[config.mk]
export PLATFORM = asap7
export DESIGN_NAME = cardinal_nic_dma
export DESIGN_NICKNAME = d
export VERILOG_FILES = /design/src/rtl/cardinal_nic_dma.sv
export SDC_FILE = /design/constraint.sdc
export NUM_CORES = 1
export LEC_CHECK = 0
export BUFFER_PORTS_ARGS = -buffer_cell BUFx2_ASAP7_75t_R
export CORE_MARGIN = 3
export CORE_UTILIZATION = 45
export CORNER = TC
export DETAILED_ROUTE_END_ITERATION = 12
export GPL_TIMING_DRIVEN = 0
export PLACE_DENSITY = 0.91
export SYNTH_ARGS = -nofsm -noshare
export SYNTH_HDL_FRONTEND = slang
export SYNTH_SLANG_ARGS = --single-unit
[constraint.sdc]
# times in ps, capacitances in fF
create_clock -name clk -period 269 [get_ports clk]
set_input_delay 26.9 -clock clk [delete_from_list [all_inputs] [get_ports clk]]
set_output_delay 26.9 -clock clk [all_outputs]
set_load 0.5 [all_outputs]
[src/rtl/cardinal_nic_dma.sv]
// -----------------------------------------------------------------------------
// cardinal_nic_dma
//   DMA initiator on the processor side of a cardinal_nic. A start pulse
//   launches one run that streams tx_count packets from dmem into the NIC
//   output channel and drains rx_count packets from the NIC input channel
//   into dmem. The two directions are serviced by strict alternation, one
//   status poll each per lap, so neither direction can starve the other.
//
// Ports
//   clk, reset            system clock, asynchronous active-high reset
//   start                 one-cycle run request, honoured only when idle
//   tx_base / tx_count    transmit block start address and packet count
//   rx_base / rx_count    receive block start address and packet count
//   busy / done / err     run in progress, completion pulse, watchdog abort
//   tx_sent / rx_got      packets moved in the current / last run
//   mem*                  dmem master port (memDin is combinational)
//   nic*                  NIC register port (nicDin is combinational,
//                         status flag is nicDin[DATA_W-1], [0:N-1] order)
//
// Build option
//   CARDINAL_DMA_TIMEOUT_EN  adds a stall watchdog of TIMEOUT_CYCLES cycles;
//                            when undefined, err is tied low and a run waits
//                            indefinitely on a stuck ring.
// -----------------------------------------------------------------------------
module cardinal_nic_dma #(
  parameter int DATA_W         = 64,
  parameter int ADDR_W         = 8,
  parameter int CNT_W          = 8,
  parameter int TIMEOUT_CYCLES = 1024
) (
  input  logic              clk,
  input  logic              reset,
  input  logic              start,
  input  logic [ADDR_W-1:0] tx_base,
  input  logic [CNT_W-1:0]  tx_count,
  input  logic [ADDR_W-1:0] rx_base,
  input  logic [CNT_W-1:0]  rx_count,
  output logic              busy,
  output logic              done,
  output logic              err,
  output logic [CNT_W-1:0]  tx_sent,
  output logic [CNT_W-1:0]  rx_got,
  output logic              memEn,
  output logic              memWrEn,
  output logic [ADDR_W-1:0] memAddr,
  output logic [0:DATA_W-1] memDout,
  input  logic [0:DATA_W-1] memDin,
  output logic              nicEn,
  output logic              nicWrEn,
  output logic [1:0]        nicAddr,
  output logic [0:DATA_W-1] nicDout,
  input  logic [0:DATA_W-1] nicDin
);

  typedef enum logic [2:0] {
    S_IDLE     = 3'd0,
    S_POLL_OUT = 3'd1,
    S_SEND     = 3'd2,
    S_POLL_IN  = 3'd3,
    S_RECV     = 3'd4,
    S_FIN      = 3'd5
  } state_t;

  localparam logic [1:0] NIC_IN_BUF  = 2'b00;
  localparam logic [1:0] NIC_IN_STS  = 2'b01;
  localparam logic [1:0] NIC_OUT_BUF = 2'b10;
  localparam logic [1:0] NIC_OUT_STS = 2'b11;

  state_t            state_q, state_d;
  logic [ADDR_W-1:0] tx_ptr_q, tx_ptr_d;
  logic [ADDR_W-1:0] rx_ptr_q, rx_ptr_d;
  logic [CNT_W-1:0]  tx_rem_q, tx_rem_d;
  logic [CNT_W-1:0]  rx_rem_q, rx_rem_d;
  logic [CNT_W-1:0]  tx_sent_q, tx_sent_d;
  logic [CNT_W-1:0]  rx_got_q, rx_got_d;

  // Status flag read back during either poll state.
  logic nic_status;
  assign nic_status = nicDin[DATA_W-1];

`ifdef CARDINAL_DMA_TIMEOUT_EN
  localparam int STALL_W = $clog2(TIMEOUT_CYCLES + 1);
  logic [STALL_W-1:0] stall_q, stall_d;
  logic               err_q, err_d;
`endif

  always_comb begin
    state_d   = state_q;
    tx_ptr_d  = tx_ptr_q;
    rx_ptr_d  = rx_ptr_q;
    tx_rem_d  = tx_rem_q;
    rx_rem_d  = rx_rem_q;
    tx_sent_d = tx_sent_q;
    rx_got_d  = rx_got_q;
`ifdef CARDINAL_DMA_TIMEOUT_EN
    stall_d   = stall_q;
    err_d     = err_q;
`endif

    case (state_q)
      S_IDLE: begin
        if (start) begin
          tx_ptr_d  = tx_base;
          rx_ptr_d  = rx_base;
          tx_rem_d  = tx_count;
          rx_rem_d  = rx_count;
          tx_sent_d = '0;
          rx_got_d  = '0;
`ifdef CARDINAL_DMA_TIMEOUT_EN
          stall_d   = '0;
          err_d     = 1'b0;
`endif
          if (tx_count == '0 && rx_count == '0) state_d = S_FIN;
          else                                  state_d = S_POLL_OUT;
        end
      end
      S_POLL_OUT: begin
        // Out-status low means the NIC output buffer can take a packet.
        if (tx_rem_q != '0 && !nic_status) state_d = S_SEND;
        else                               state_d = S_POLL_IN;
      end
      S_SEND: begin
        tx_ptr_d  = tx_ptr_q + ADDR_W'(1);
        tx_rem_d  = tx_rem_q - CNT_W'(1);
        tx_sent_d = tx_sent_q + CNT_W'(1);
        state_d   = S_POLL_IN;
      end
      S_POLL_IN: begin
        if (rx_rem_q == '0) state_d = (tx_rem_q == '0) ? S_FIN : S_POLL_OUT;
        else if (nic_status) state_d = S_RECV;
        else                 state_d = S_POLL_OUT;
      end
      S_RECV: begin
        rx_ptr_d = rx_ptr_q + ADDR_W'(1);
        rx_rem_d = rx_rem_q - CNT_W'(1);
        rx_got_d = rx_got_q + CNT_W'(1);
        state_d  = S_POLL_OUT;
      end
      S_FIN:   state_d = S_IDLE;
      default: state_d = S_IDLE;
    endcase

`ifdef CARDINAL_DMA_TIMEOUT_EN
    // Any data movement counts as progress; polling without movement is a
    // stall. Expiry overrides the normal poll transition.
    if (state_q == S_SEND || state_q == S_RECV) begin
      stall_d = '0;
    end else if (state_q == S_POLL_OUT || state_q == S_POLL_IN) begin
      if (stall_q >= STALL_W'(TIMEOUT_CYCLES - 1)) begin
        stall_d = '0;
        err_d   = 1'b1;
        state_d = S_FIN;
      end else begin
        stall_d = stall_q + STALL_W'(1);
      end
    end
`endif
  end

  always_ff @(posedge clk or posedge reset) begin
    if (reset) begin
      state_q   <= S_IDLE;
      tx_ptr_q  <= '0;
      rx_ptr_q  <= '0;
      tx_rem_q  <= '0;
      rx_rem_q  <= '0;
      tx_sent_q <= '0;
      rx_got_q  <= '0;
`ifdef CARDINAL_DMA_TIMEOUT_EN
      stall_q   <= '0;
      err_q     <= 1'b0;
`endif
    end else begin
      state_q   <= state_d;
      tx_ptr_q  <= tx_ptr_d;
      rx_ptr_q  <= rx_ptr_d;
      tx_rem_q  <= tx_rem_d;
      rx_rem_q  <= rx_rem_d;
      tx_sent_q <= tx_sent_d;
      rx_got_q  <= rx_got_d;
`ifdef CARDINAL_DMA_TIMEOUT_EN
      stall_q   <= stall_d;
      err_q     <= err_d;
`endif
    end
  end

  // Bus outputs decode the registered state only, so reset forces them all
  // low immediately through S_IDLE.
  always_comb begin
    memEn   = 1'b0;
    memWrEn = 1'b0;
    memAddr = '0;
    memDout = '0;
    nicEn   = 1'b0;
    nicWrEn = 1'b0;
    nicAddr = 2'b00;
    nicDout = '0;
    case (state_q)
      S_POLL_OUT: begin
        if (tx_rem_q != '0) begin
          nicEn   = 1'b1;
          nicAddr = NIC_OUT_STS;
        end
      end
      S_SEND: begin
        memEn   = 1'b1;
        memAddr = tx_ptr_q;
        nicEn   = 1'b1;
        nicWrEn = 1'b1;
        nicAddr = NIC_OUT_BUF;
        nicDout = memDin;
      end
      S_POLL_IN: begin
        if (rx_rem_q != '0) begin
          nicEn   = 1'b1;
          nicAddr = NIC_IN_STS;
        end
      end
      S_RECV: begin
        nicEn   = 1'b1;
        nicAddr = NIC_IN_BUF;
        memEn   = 1'b1;
        memWrEn = 1'b1;
        memAddr = rx_ptr_q;
        memDout = nicDin;
      end
      default: ;
    endcase
  end

  assign busy    = (state_q != S_IDLE);
  assign done    = (state_q == S_FIN);
  assign tx_sent = tx_sent_q;
  assign rx_got  = rx_got_q;

`ifdef CARDINAL_DMA_TIMEOUT_EN
  assign err = err_q;
`else
  assign err = 1'b0;
`endif

endmodule

==> impl_metrics.env, run 1 <==
export IMPL_rows=42
export IMPL_core_um2=132
export IMPL_ys_types=39
export IMPL_ys_ff_latch=51
export IMPL_intPower_mw=1.13
export IMPL_worstPathArrival_ps=281
export IMPL_worstReg2RegStart="state_q[1]"
export IMPL_final_layout_size_suffix_gt1_frac=0.526
export IMPL_clock_power_share=0.061
export IMPL_finalWorstSetupSlack_ps=-38.4
export IMPL_pre_cts_slack_ps=-19.5
export IMPL_cts_tree="built"
export IMPL_drt_pass1_iterations=4
export IMPL_crit_path_start_kind="flip-flop"
export IMPL_cp_max_fo=6
export IMPL_ir_drop_uv=6690
export IMPL_numClockSinks=51
export IMPL_tightest_slew_ps=120
export IMPL_p_sw_frac=0.434
export IMPL_grt_busiest_layer="M2"
export IMPL_timing_fmax_ghz=3.25
export IMPL_violations="hold timing, setup timing"
export IMPL_path_clk_slew_ps=36
export IMPL_pwr_share_comb=0.731
export IMPL_crit_type="reg -> out"
export IMPL_synth_cells=504
export IMPL_pwr_share_seq=0.207
export IMPL_die_area_um2=312
export IMPL_min_path_type="in -> reg"
export IMPL_drcViolationCount=0
export IMPL_maxSlewHeadroom=0.624
export IMPL_detail_route_vias_per_cell=7.35
export IMPL_leakage_nw=94.5
export IMPL_die_x_um=17.7
export IMPL_postSynthAreaPerCell_um2=0.122
export IMPL_rr_endpoint="rx_rem_q[6]"
export IMPL_worstPathRequired_ps=242
export IMPL_rsz0062_at_grt="yes"
export IMPL_maxSlewViolCount=0
export IMPL_wirelength_mm=3.13
export IMPL_synth_seq_area_share=0.315
export IMPL_layout_common_cells="BUFx2, AND3x1, BUFx3"
export IMPL_grtUsagem2=0.211
export IMPL_finClkSkew_ps=6.67
export IMPL_grt_max_degree=28
export IMPL_wl_per_cell_um=3.05
export IMPL_placed_cell_area_um2=89.8
export IMPL_cts_buffer_depth=2
export IMPL_grt_overflow_total=0
export IMPL_status="complete, but fails checks"
export IMPL_diodes=0
export IMPL_grt_total_usage=0.109
export IMPL_rrSetupSlack_ps=-2
export IMPL_total_power_mw=1.99
export IMPL_worstSetupEndpointType="primary output"
export IMPL_detail_route_iter0_violations=291
export IMPL_finalSetupViolCount=144
export IMPL_grtUsagem3=0.189
export IMPL_dp_hpwl_mm=2.45
export IMPL_gp_routability_congestion=0.606
export IMPL_fin_crit_sh=1.14
export IMPL_r2r_cells=9
export IMPL_final_common_cell="BUFx2"
export IMPL_post_route_min_period_ps=307
export IMPL_startpoint="state_q[1]"
export IMPL_grt_pass1_vias=6399
export IMPL_switchingPower_uw=864
export IMPL_syn2layout_area_growth_pct=63.2
export IMPL_initial_core_util=0.466
export IMPL_synthesis_area_um2=61.4
export IMPL_num_vias=7549
export IMPL_hold_viol=2
export IMPL_async_flop_share=1.00
export IMPL_ant_nets=0
export IMPL_yosysWarnings=1
export IMPL_portBuffers=322
export IMPL_p_per_area_nw_per_um2=19900
export IMPL_num_io_pins=324
export IMPL_grt_pass1_wl_mm=4.23
export IMPL_die_h_um=17.7
export IMPL_final_nets=1105
export IMPL_synth_main_ff_cell="DFFASRHQNx1"
export IMPL_holdWs_ps=-1.30
export IMPL_cts_root_buf="BUFx4"
export IMPL_max_cap_violations=0
export IMPL_cts_max_level=2
export IMPL_numCtsBuffers=5
export IMPL_clk_latency_ps=62
export IMPL_final_area_um2=100
export IMPL_crit_end="memDout[6]"
export IMPL_use_m4=0.0815
==> synth_stat cells, types with 3 or more instances <==
cell	n	area, um^2
DFFASRHQNx1	51	19.3
OA21x2	11	1.12
OR4x1	8	0.816
NAND2x1	10	0.875
BUFx6f	4	0.583
OAI22x1	8	1.17
AND4x1	8	0.816
OR2x2	8	0.700
AO221x1	10	1.46
NOR2x1	5	0.437
INVx1	48	2.10
OR5x1	3	0.350
AO32x1	17	1.98
AOI21x1	7	0.816
AO22x1	6	0.787
BUFx2	36	2.62
AO21x1	35	3.06
AND3x1	151	13.2
AND2x2	12	1.05
AOI22x1	7	1.02
BUFx3	8	0.700
OR3x1	14	1.22
OAI21x1	12	1.40
==> registers in the layout, summed over array words and instances, names as in the netlist <==
register	count
rx_rem_q	8
rx_got	8
state_q	3
tx_ptr_q	8
tx_sent	8
tx_rem_q	8
rx_ptr_q	8
==> cell families after synthesis <==
| logic type | after synthesis | synth area share |
|---|---|---|
| simple gates | 225 | 0.332 |
| flops | 51 | 0.315 |
| xor+xnor | 3 | 0.00808 |
| buf+inv | 99 | 0.102 |
| other cells | 2 | 0.00143 |
| compound gates | 124 | 0.242 |
==> worst max-delay path: stages, from the launching register on <==
cell and delay (ps):
DFFASRHQNx1 64, BUFx6f 23, AND2x4 23, BUFx12f 20, BUFx12f 21, BUFx6f 19, AND3x1 24, BUFx2 20
==> routing by layer <==
layer  vias up  wire, um
M7           -         0
M6           0         0
M5           0       276
M4         206       653
M3         962      1290
M2        3728       909
M1        2653         -
==> power by group through the flow <==
| stage | Combinational [mW] | Sequential [mW] | Clock, mW |
|---|---|---|---|
| global placement | 1.10 | 0.424 | 0 |
| CTS | 1.35 | 0.408 | 0.121 |
| floorplan | 0.802 | 0.412 | 0 |
| global route | 1.51 | 0.418 | 0.126 |
| finish | 1.46 | 0.413 | 0.122 |
| detailed placement | 1.12 | 0.425 | 0 |
==> final cells by class <==
class | count | area [um^2]
Buffer | 47 | 6.59
Clock buffer | 6 | 0.583
Clock inverter | 2 | 0.204
Fill cell | 616 | 31.5
Inverter | 51 | 2.45
Multi-Input combinational cell | 352 | 36.2
Sequential cell | 51 | 19.3
Tap cell | 84 | 2.45
Tie cell | 52 | 2.27
Timing Repair Buffer | 382 | 30.1
==> worst min-delay path by stage <==
stage	from	to	cells past startpoint
finish	tx_count[2]	tx_rem_q[2]	3
global route	tx_base[6]	tx_ptr_q[6]	3
global placement	rx_base[3]	rx_ptr_q[3]	3
detailed placement	rx_base[3]	rx_ptr_q[3]	3
floorplan	rx_count[4]	rx_rem_q[4]	2
CTS	rx_base[5]	rx_ptr_q[5]	3
==> stage by stage <==
step	hold slack, ps	instances	utilization	setup TNS (ps)
after floorplan	35.3	554	-	0
after global placement	54.0	960	0.680	-312
after detailed placement	54.9	961	0.682	-335
after CTS	0.0775	1013	0.740	-3392
after global routing	0.904	1027	0.760	-4694
final	-1.30	1027	0.760	-3876
==> repair_timing <==
action | 4_1_cts | 5_1_grt
resized for setup | 123 | 46
hold buffers | 14 | 4
setup endpoints to repair | 143 | 150
cloned | 4 | 3
pin swaps | 19 | 12
hold endpoints to repair | 37 | 4
setup buffers | 26 | 8
Note: power is estimated with default switching activity, not from simulation.
==> run 2: changes to the inputs <==
Settings changed: CORE_UTILIZATION 45 to 40, PLACE_DENSITY 0.91 to 0.86.
Clock period 269 ps to 282 ps, I/O delays scaled along.
==> run 2 against run 1 <==
Effect of this change: critical path type unchanged; non-clock buffer count stayed put; the run ends with setup timing unresolved; via count up 1.0%; count of clock-buffer cells in the layout grew 2; cell area down 1.3%; worst setup slack better by 12 ps; core utilization fell by 8.5 points; worst hold slack improved by 3.5 ps.
==> impl_metrics.env, run 2 (synthesis gave the netlist of run 1 again) <==
export IMPL_status="complete, but fails checks"
export IMPL_violations="setup timing"
export IMPL_cts_max_level=2
export IMPL_ir_drop_uv=4930
export IMPL_max_cap_violations=0
export IMPL_timing_fmax_ghz=3.24
export IMPL_ant_nets=0
export IMPL_rsz0062_at_grt="yes"
export IMPL_clk_latency_ps=60
export IMPL_core_um2=146
export IMPL_worstPathArrival_ps=281
export IMPL_p_per_area_nw_per_um2=18400
export IMPL_maxSlewHeadroom=0.756
export IMPL_gp_routability_congestion=0.626
export IMPL_dp_hpwl_mm=2.51
export IMPL_cp_max_fo=7
export IMPL_grt_pass1_wl_mm=4.11
export IMPL_crit_slowest_cell="DFFASRHQNx1"
export IMPL_multi_input_area_um2=36.5
export IMPL_worstPathRequired_ps=254
export IMPL_cts_buffer_depth=2
export IMPL_portBuffers=322
export IMPL_grt_pass1_vias=6338
export IMPL_die_area_um2=338
export IMPL_worstSetupEndpointType="primary output"
export IMPL_rows=44
export IMPL_cts_tree="built"
export IMPL_setup_tns_ps=-1935
export IMPL_final_layout_size_suffix_gt1_frac=0.529
export IMPL_die_x_um=18.4
export IMPL_finalWorstSetupSlack_ps=-26.8
export IMPL_maxSlewViolCount=0
export IMPL_leakage_nw=90.0
export IMPL_r2r_cells=7
export IMPL_placed_cell_area_um2=90.2
export IMPL_hold_viol=0
export IMPL_path_cells="BUFx6f > AND2x4 > NAND2x2 > INVx4 > BUFx6f > AO32x1 > BUFx3"
export IMPL_critPathMostFrequentCell="BUFx6f"
export IMPL_grt_max_degree=25
export IMPL_crit_buf_inv=4
export IMPL_seq_area_um2=19.3
export IMPL_numCtsBuffers=5
export IMPL_detail_route_iter0_violations=201
export IMPL_pre_cts_slack_ps=-11.0
export IMPL_detail_route_vias_per_cell=7.39
export IMPL_crit_end="memAddr[0]"
export IMPL_drt_pass1_iterations=4
export IMPL_diodes=0
export IMPL_rrSetupSlack_ps=-8
export IMPL_cts_root_buf="BUFx4"
export IMPL_fillerInstances=760
export IMPL_layout_common_cells="BUFx2, AND3x1, BUFx3"
export IMPL_grt_overflow_total=0
export IMPL_crit_cells=7
export IMPL_crit_family="buffers and inverters"
export IMPL_wirelength_mm=3.07
export IMPL_hp_start="tx_base[2]"
export IMPL_num_vias=7625
export IMPL_num_io_pins=324
export IMPL_slowest_delay_ps=65
export IMPL_final_nets=1106
export IMPL_final_common_cell="BUFx2"
export IMPL_numClockSinks=51
export IMPL_rr_endpoint="tx_rem_q[2]"
export IMPL_post_route_min_period_ps=309
export IMPL_initial_core_util=0.419
export IMPL_die_h_um=18.4
export IMPL_crit_path_start_kind="flip-flop"
export IMPL_drcViolationCount=0
export IMPL_syn2layout_area_growth_pct=61.0
export IMPL_grt_total_usage=0.0993
export IMPL_finClkSkew_ps=4.39
export IMPL_final_area_um2=98.8
export IMPL_tightest_slew_ps=78.1
export IMPL_path_clk_slew_ps=29
export IMPL_finalSetupViolCount=140
export IMPL_startpoint="state_q[2]"
export IMPL_crit_type="reg -> out"
export IMPL_min_path_type="in -> reg"
export IMPL_fin_crit_sh=1.09
export IMPL_wl_per_cell_um=2.98
export IMPL_worstReg2RegStart="state_q[1]"
[run 2: changes by cell type in the layout (fill, tap and decap cells not counted), moves of 2 or more]
| cell | delta |
|---|---|
| BUFx2 | +32 |
| BUFx12f | -5 |
| BUFx6f | -9 |
| BUFx3 | -17 |
| AND3x4 | +2 |
| AND3x1 | -3 |
[run 2: through the flow]
step / instances / hold WS, ps / power [mW] / util
2_1_floorplan: 554 / 36.6 / 1.16 / -
3_3_place_gp: 964 / 55.9 / 1.46 / 0.612
3_5_place_dp: 966 / 40.8 / 1.47 / 0.617
4_1_cts: 1012 / 0.455 / 1.74 / 0.657
5_1_grt: 1032 / 0.229 / 1.88 / 0.675
6_report: 1032 / 2.23 / 1.82 / 0.675
[run 2: power breakdown]
| group | internal, mW | total [mW] | switching, mW | leakage (nW) |
|---|---|---|---|---|
| registers | 0.307 | 0.393 | 0.0862 | 8.42 |
| clock network | 0.0541 | 0.122 | 0.0682 | 1.04 |
| logic | 0.663 | 1.30 | 0.640 | 80.5 |
[run 2: worst reg2reg max path, stage by stage, from the launching register on]
cell	delay, ps
DFFASRHQNx1	62
BUFx6f	23
BUFx3	23
AND3x1	46
AND2x2	38
BUFx3	33
AO32x1	32
AO21x1	16
[run 2: worst min path at each step]
stage | endpoint | depth (start not counted)
6_report | tx_ptr_q[2] | 3
5_1_grt | tx_ptr_q[2] | 3
4_1_cts | rx_ptr_q[4] | 3
3_5_place_dp | tx_ptr_q[2] | 2
3_3_place_gp | rx_rem_q[7] | 1
2_1_floorplan | rx_rem_q[4] | 2
[run 2: layout make-up]
type,instances,area share
inverter,51,0.0242
clock buffer,8,0.00871
tie,52,0.0230
buffer,47,0.0548
timing repair buffer,382,0.298
tap,88,0.0260
multi-input combinational,353,0.370
sequential,51,0.196
[run 2: what timing repair did]
action	4_1_cts	5_1_grt
resized for setup	77	22
pin swaps	6	9
hold buffers	14	4
cloned	4	0
setup buffers	21	16
endpoints found under the hold margin	21	4
endpoints found under the setup margin	134	151
[run 2: routing by layer]
metal | routed length, um | share of wire | global-route usage | up-vias
M1 | - | - | - | 2656
M2 | 892 | 0.29 | 0.189 | 3837
M5 | 313 | 0.10 | 0.0572 | 2
M7 | 0 | 0 | 0 | -
M4 | 679 | 0.22 | 0.0843 | 195
M3 | 1190 | 0.39 | 0.165 | 935
M6 | 0 | 0 | 0 | 0
==> run 3: changes to the inputs <==
Settings changed: SETUP_SLACK_MARGIN from default to 40.0.
==> run 3 against run 2 <==
Effect of this change: worst setup slack lost 4.0 ps; clock skew grew 0.69 ps; largest cell class is now non-clock buffers; register-to-register slack gained 15 ps; core utilization grew 2.0 points; non-clock buffer count grew 3; worst hold slack lost 3.1 ps; the run ends with hold timing, setup timing unresolved; global-route usage grew 0.27 points; cell area grew 3.0%.
==> impl_metrics.env, run 3 (synthesis gave the netlist of run 1 again) <==
export IMPL_drt_pass1_iterations=4
export IMPL_maxSlewViolCount=0
export IMPL_p_per_area_nw_per_um2=19400
export IMPL_hp_start="rx_base[5]"
export IMPL_clk_latency_ps=62
export IMPL_rows=44
export IMPL_rsz0062_at_grt="yes"
export IMPL_ant_nets=0
export IMPL_finalWorstSetupSlack_ps=-30.8
export IMPL_grt_pass1_vias=6669
export IMPL_final_cells=1034
export IMPL_finClkSkew_ps=5.09
export IMPL_layout_common_cells="BUFx2, AND3x1, BUFx3"
export IMPL_worstPathArrival_ps=285
export IMPL_cp_max_fo=10
export IMPL_post_route_min_period_ps=313
export IMPL_detail_route_iter0_violations=200
export IMPL_worstReg2RegStart="state_q[1]"
export IMPL_violations="hold timing, setup timing"
export IMPL_crit_type="reg -> out"
export IMPL_initial_core_util=0.419
export IMPL_grt_total_usage=0.102
export IMPL_num_vias=7640
export IMPL_finalSetupViolCount=139
export IMPL_worstSetupEndpointType="primary output"
export IMPL_p_sw_frac=0.425
export IMPL_syn2layout_area_growth_pct=65.8
export IMPL_status="complete, but fails checks"
export IMPL_switchingPower_uw=839
export IMPL_rrSetupSlack_ps=7
export IMPL_min_to="rx_ptr_q[5]"
export IMPL_dp_hpwl_mm=2.47
export IMPL_wirelength_mm=3.16
export IMPL_max_cap_violations=0
export IMPL_final_layout_size_suffix_gt1_frac=0.531
export IMPL_cts_max_level=2
export IMPL_worstPathRequired_ps=254
export IMPL_wl_per_cell_um=3.05
export IMPL_drcViolationCount=0
export IMPL_intPower_mw=1.13
export IMPL_portBuffers=322
export IMPL_dp_cells=965
export IMPL_cts_tree="built"
export IMPL_rr_endpoint="rx_rem_q[6]"
export IMPL_numClockSinks=51
export IMPL_final_common_cell="BUFx2"
export IMPL_min_path_type="in -> reg"
export IMPL_maxSlewHeadroom=0.696
export IMPL_timing_fmax_ghz=3.20
export IMPL_pwr_share_seq=0.196
export IMPL_core_um2=146
export IMPL_numCtsBuffers=5
export IMPL_final_nets=1108
export IMPL_die_x_um=18.4
export IMPL_holdWs_ps=-0.891
export IMPL_hold_depth=3
export IMPL_detail_route_vias_per_cell=7.39
export IMPL_pwr_share_comb=0.742
export IMPL_grt_pass1_wl_mm=4.29
export IMPL_fin_crit_sh=1.11
export IMPL_clock_power_share=0.062
export IMPL_ir_drop_uv=6520
export IMPL_path_clk_slew_ps=32
export IMPL_grt_overflow_total=0
export IMPL_grt_max_degree=33
export IMPL_crit_path_start_kind="flip-flop"
export IMPL_leakage_nw=98.0
export IMPL_diodes=0
export IMPL_die_h_um=18.4
export IMPL_placed_cell_area_um2=90.0
export IMPL_final_area_um2=102
export IMPL_tightest_slew_ps=97.4
export IMPL_cts_buffer_depth=2
export IMPL_fillerInstances=688
export IMPL_cts_root_buf="BUFx4"
export IMPL_num_io_pins=324
export IMPL_hold_viol=3
export IMPL_gp_routability_congestion=0.613
export IMPL_die_area_um2=338
export IMPL_r2r_cells=9
run 3: what timing repair did:
action                     CTS  global route
gates resized for setup    141            42
pin swaps                   23            22
gates cloned                 4             0
setup endpoints to repair  177           186
hold buffers                13             0
hold endpoints to repair    31             0
setup buffers               37             7
run 3: per-stage QoR:
stage	utilization	setup TNS (ps)	power (mW)	hold WS (ps)	worst slack [ps]
after floorplan	-	0	1.16	36.6	38.9
after global placement	0.613	-1.56	1.46	55.3	-0.910
after detailed placement	0.615	-1.30	1.47	52.6	-0.836
after CTS	0.680	-1395	1.86	0.741	-21.1
after global routing	0.696	-2867	2.03	-0.447	-34.7
final	0.696	-2131	1.97	-0.891	-30.8
run 3: critical path, cell delays in order, from the launching register on:
cell         delay (ps)
DFFASRHQNx1          68
BUFx6f               26
INVx4                14
BUFx6f               22
BUFx6f               22
BUFx6f               23
AND3x1               27
BUFx3                19
run 3: layout make-up:
class	instances	area [um^2]	share of cell area
plain buffers	48	7.26	0.0714
clock buffers	6	0.685	0.00674
clock inverters	2	0.190	0.00186
inverters	51	2.46	0.0242
multi-input cells	352	36.3	0.357
flip-flops and latches	51	19.3	0.190
well taps	88	2.57	0.0252
tie cells	52	2.27	0.0224
repair buffers	384	30.6	0.301
run 3: worst max path at each step:
stage	end	from	slack (ps)	cells past startpoint
2_1_floorplan	memDout[10]	state_q[1]	39	6
3_3_place_gp	memDout[15]	state_q[1]	-0.9	7
3_5_place_dp	memDout[11]	state_q[1]	-0.8	7
4_1_cts	memAddr[0]	state_q[0]	-21	7
5_1_grt	memDout[1]	state_q[1]	-35	7
6_report	memDout[1]	state_q[2]	-31	7
run 3: power groups by stage:
stage	registers (mW)	clock network (mW)	logic [mW]
final	0.387	0.122	1.46
after floorplan	0.393	0	0.765
after detailed placement	0.405	0	1.07
after global placement	0.405	0	1.06
after CTS	0.382	0.121	1.36
after global routing	0.391	0.127	1.51
run 3: per-layer routing:
metal | GRT usage | up-vias | wire length, um
M1 | - | 2659 | -
M2 | 0.188 | 3825 | 864
M3 | 0.178 | 945 | 1260
M4 | 0.0906 | 209 | 734
M5 | 0.0495 | 2 | 294
M6 | 0 | 0 | 0
M7 | 0 | - | 0
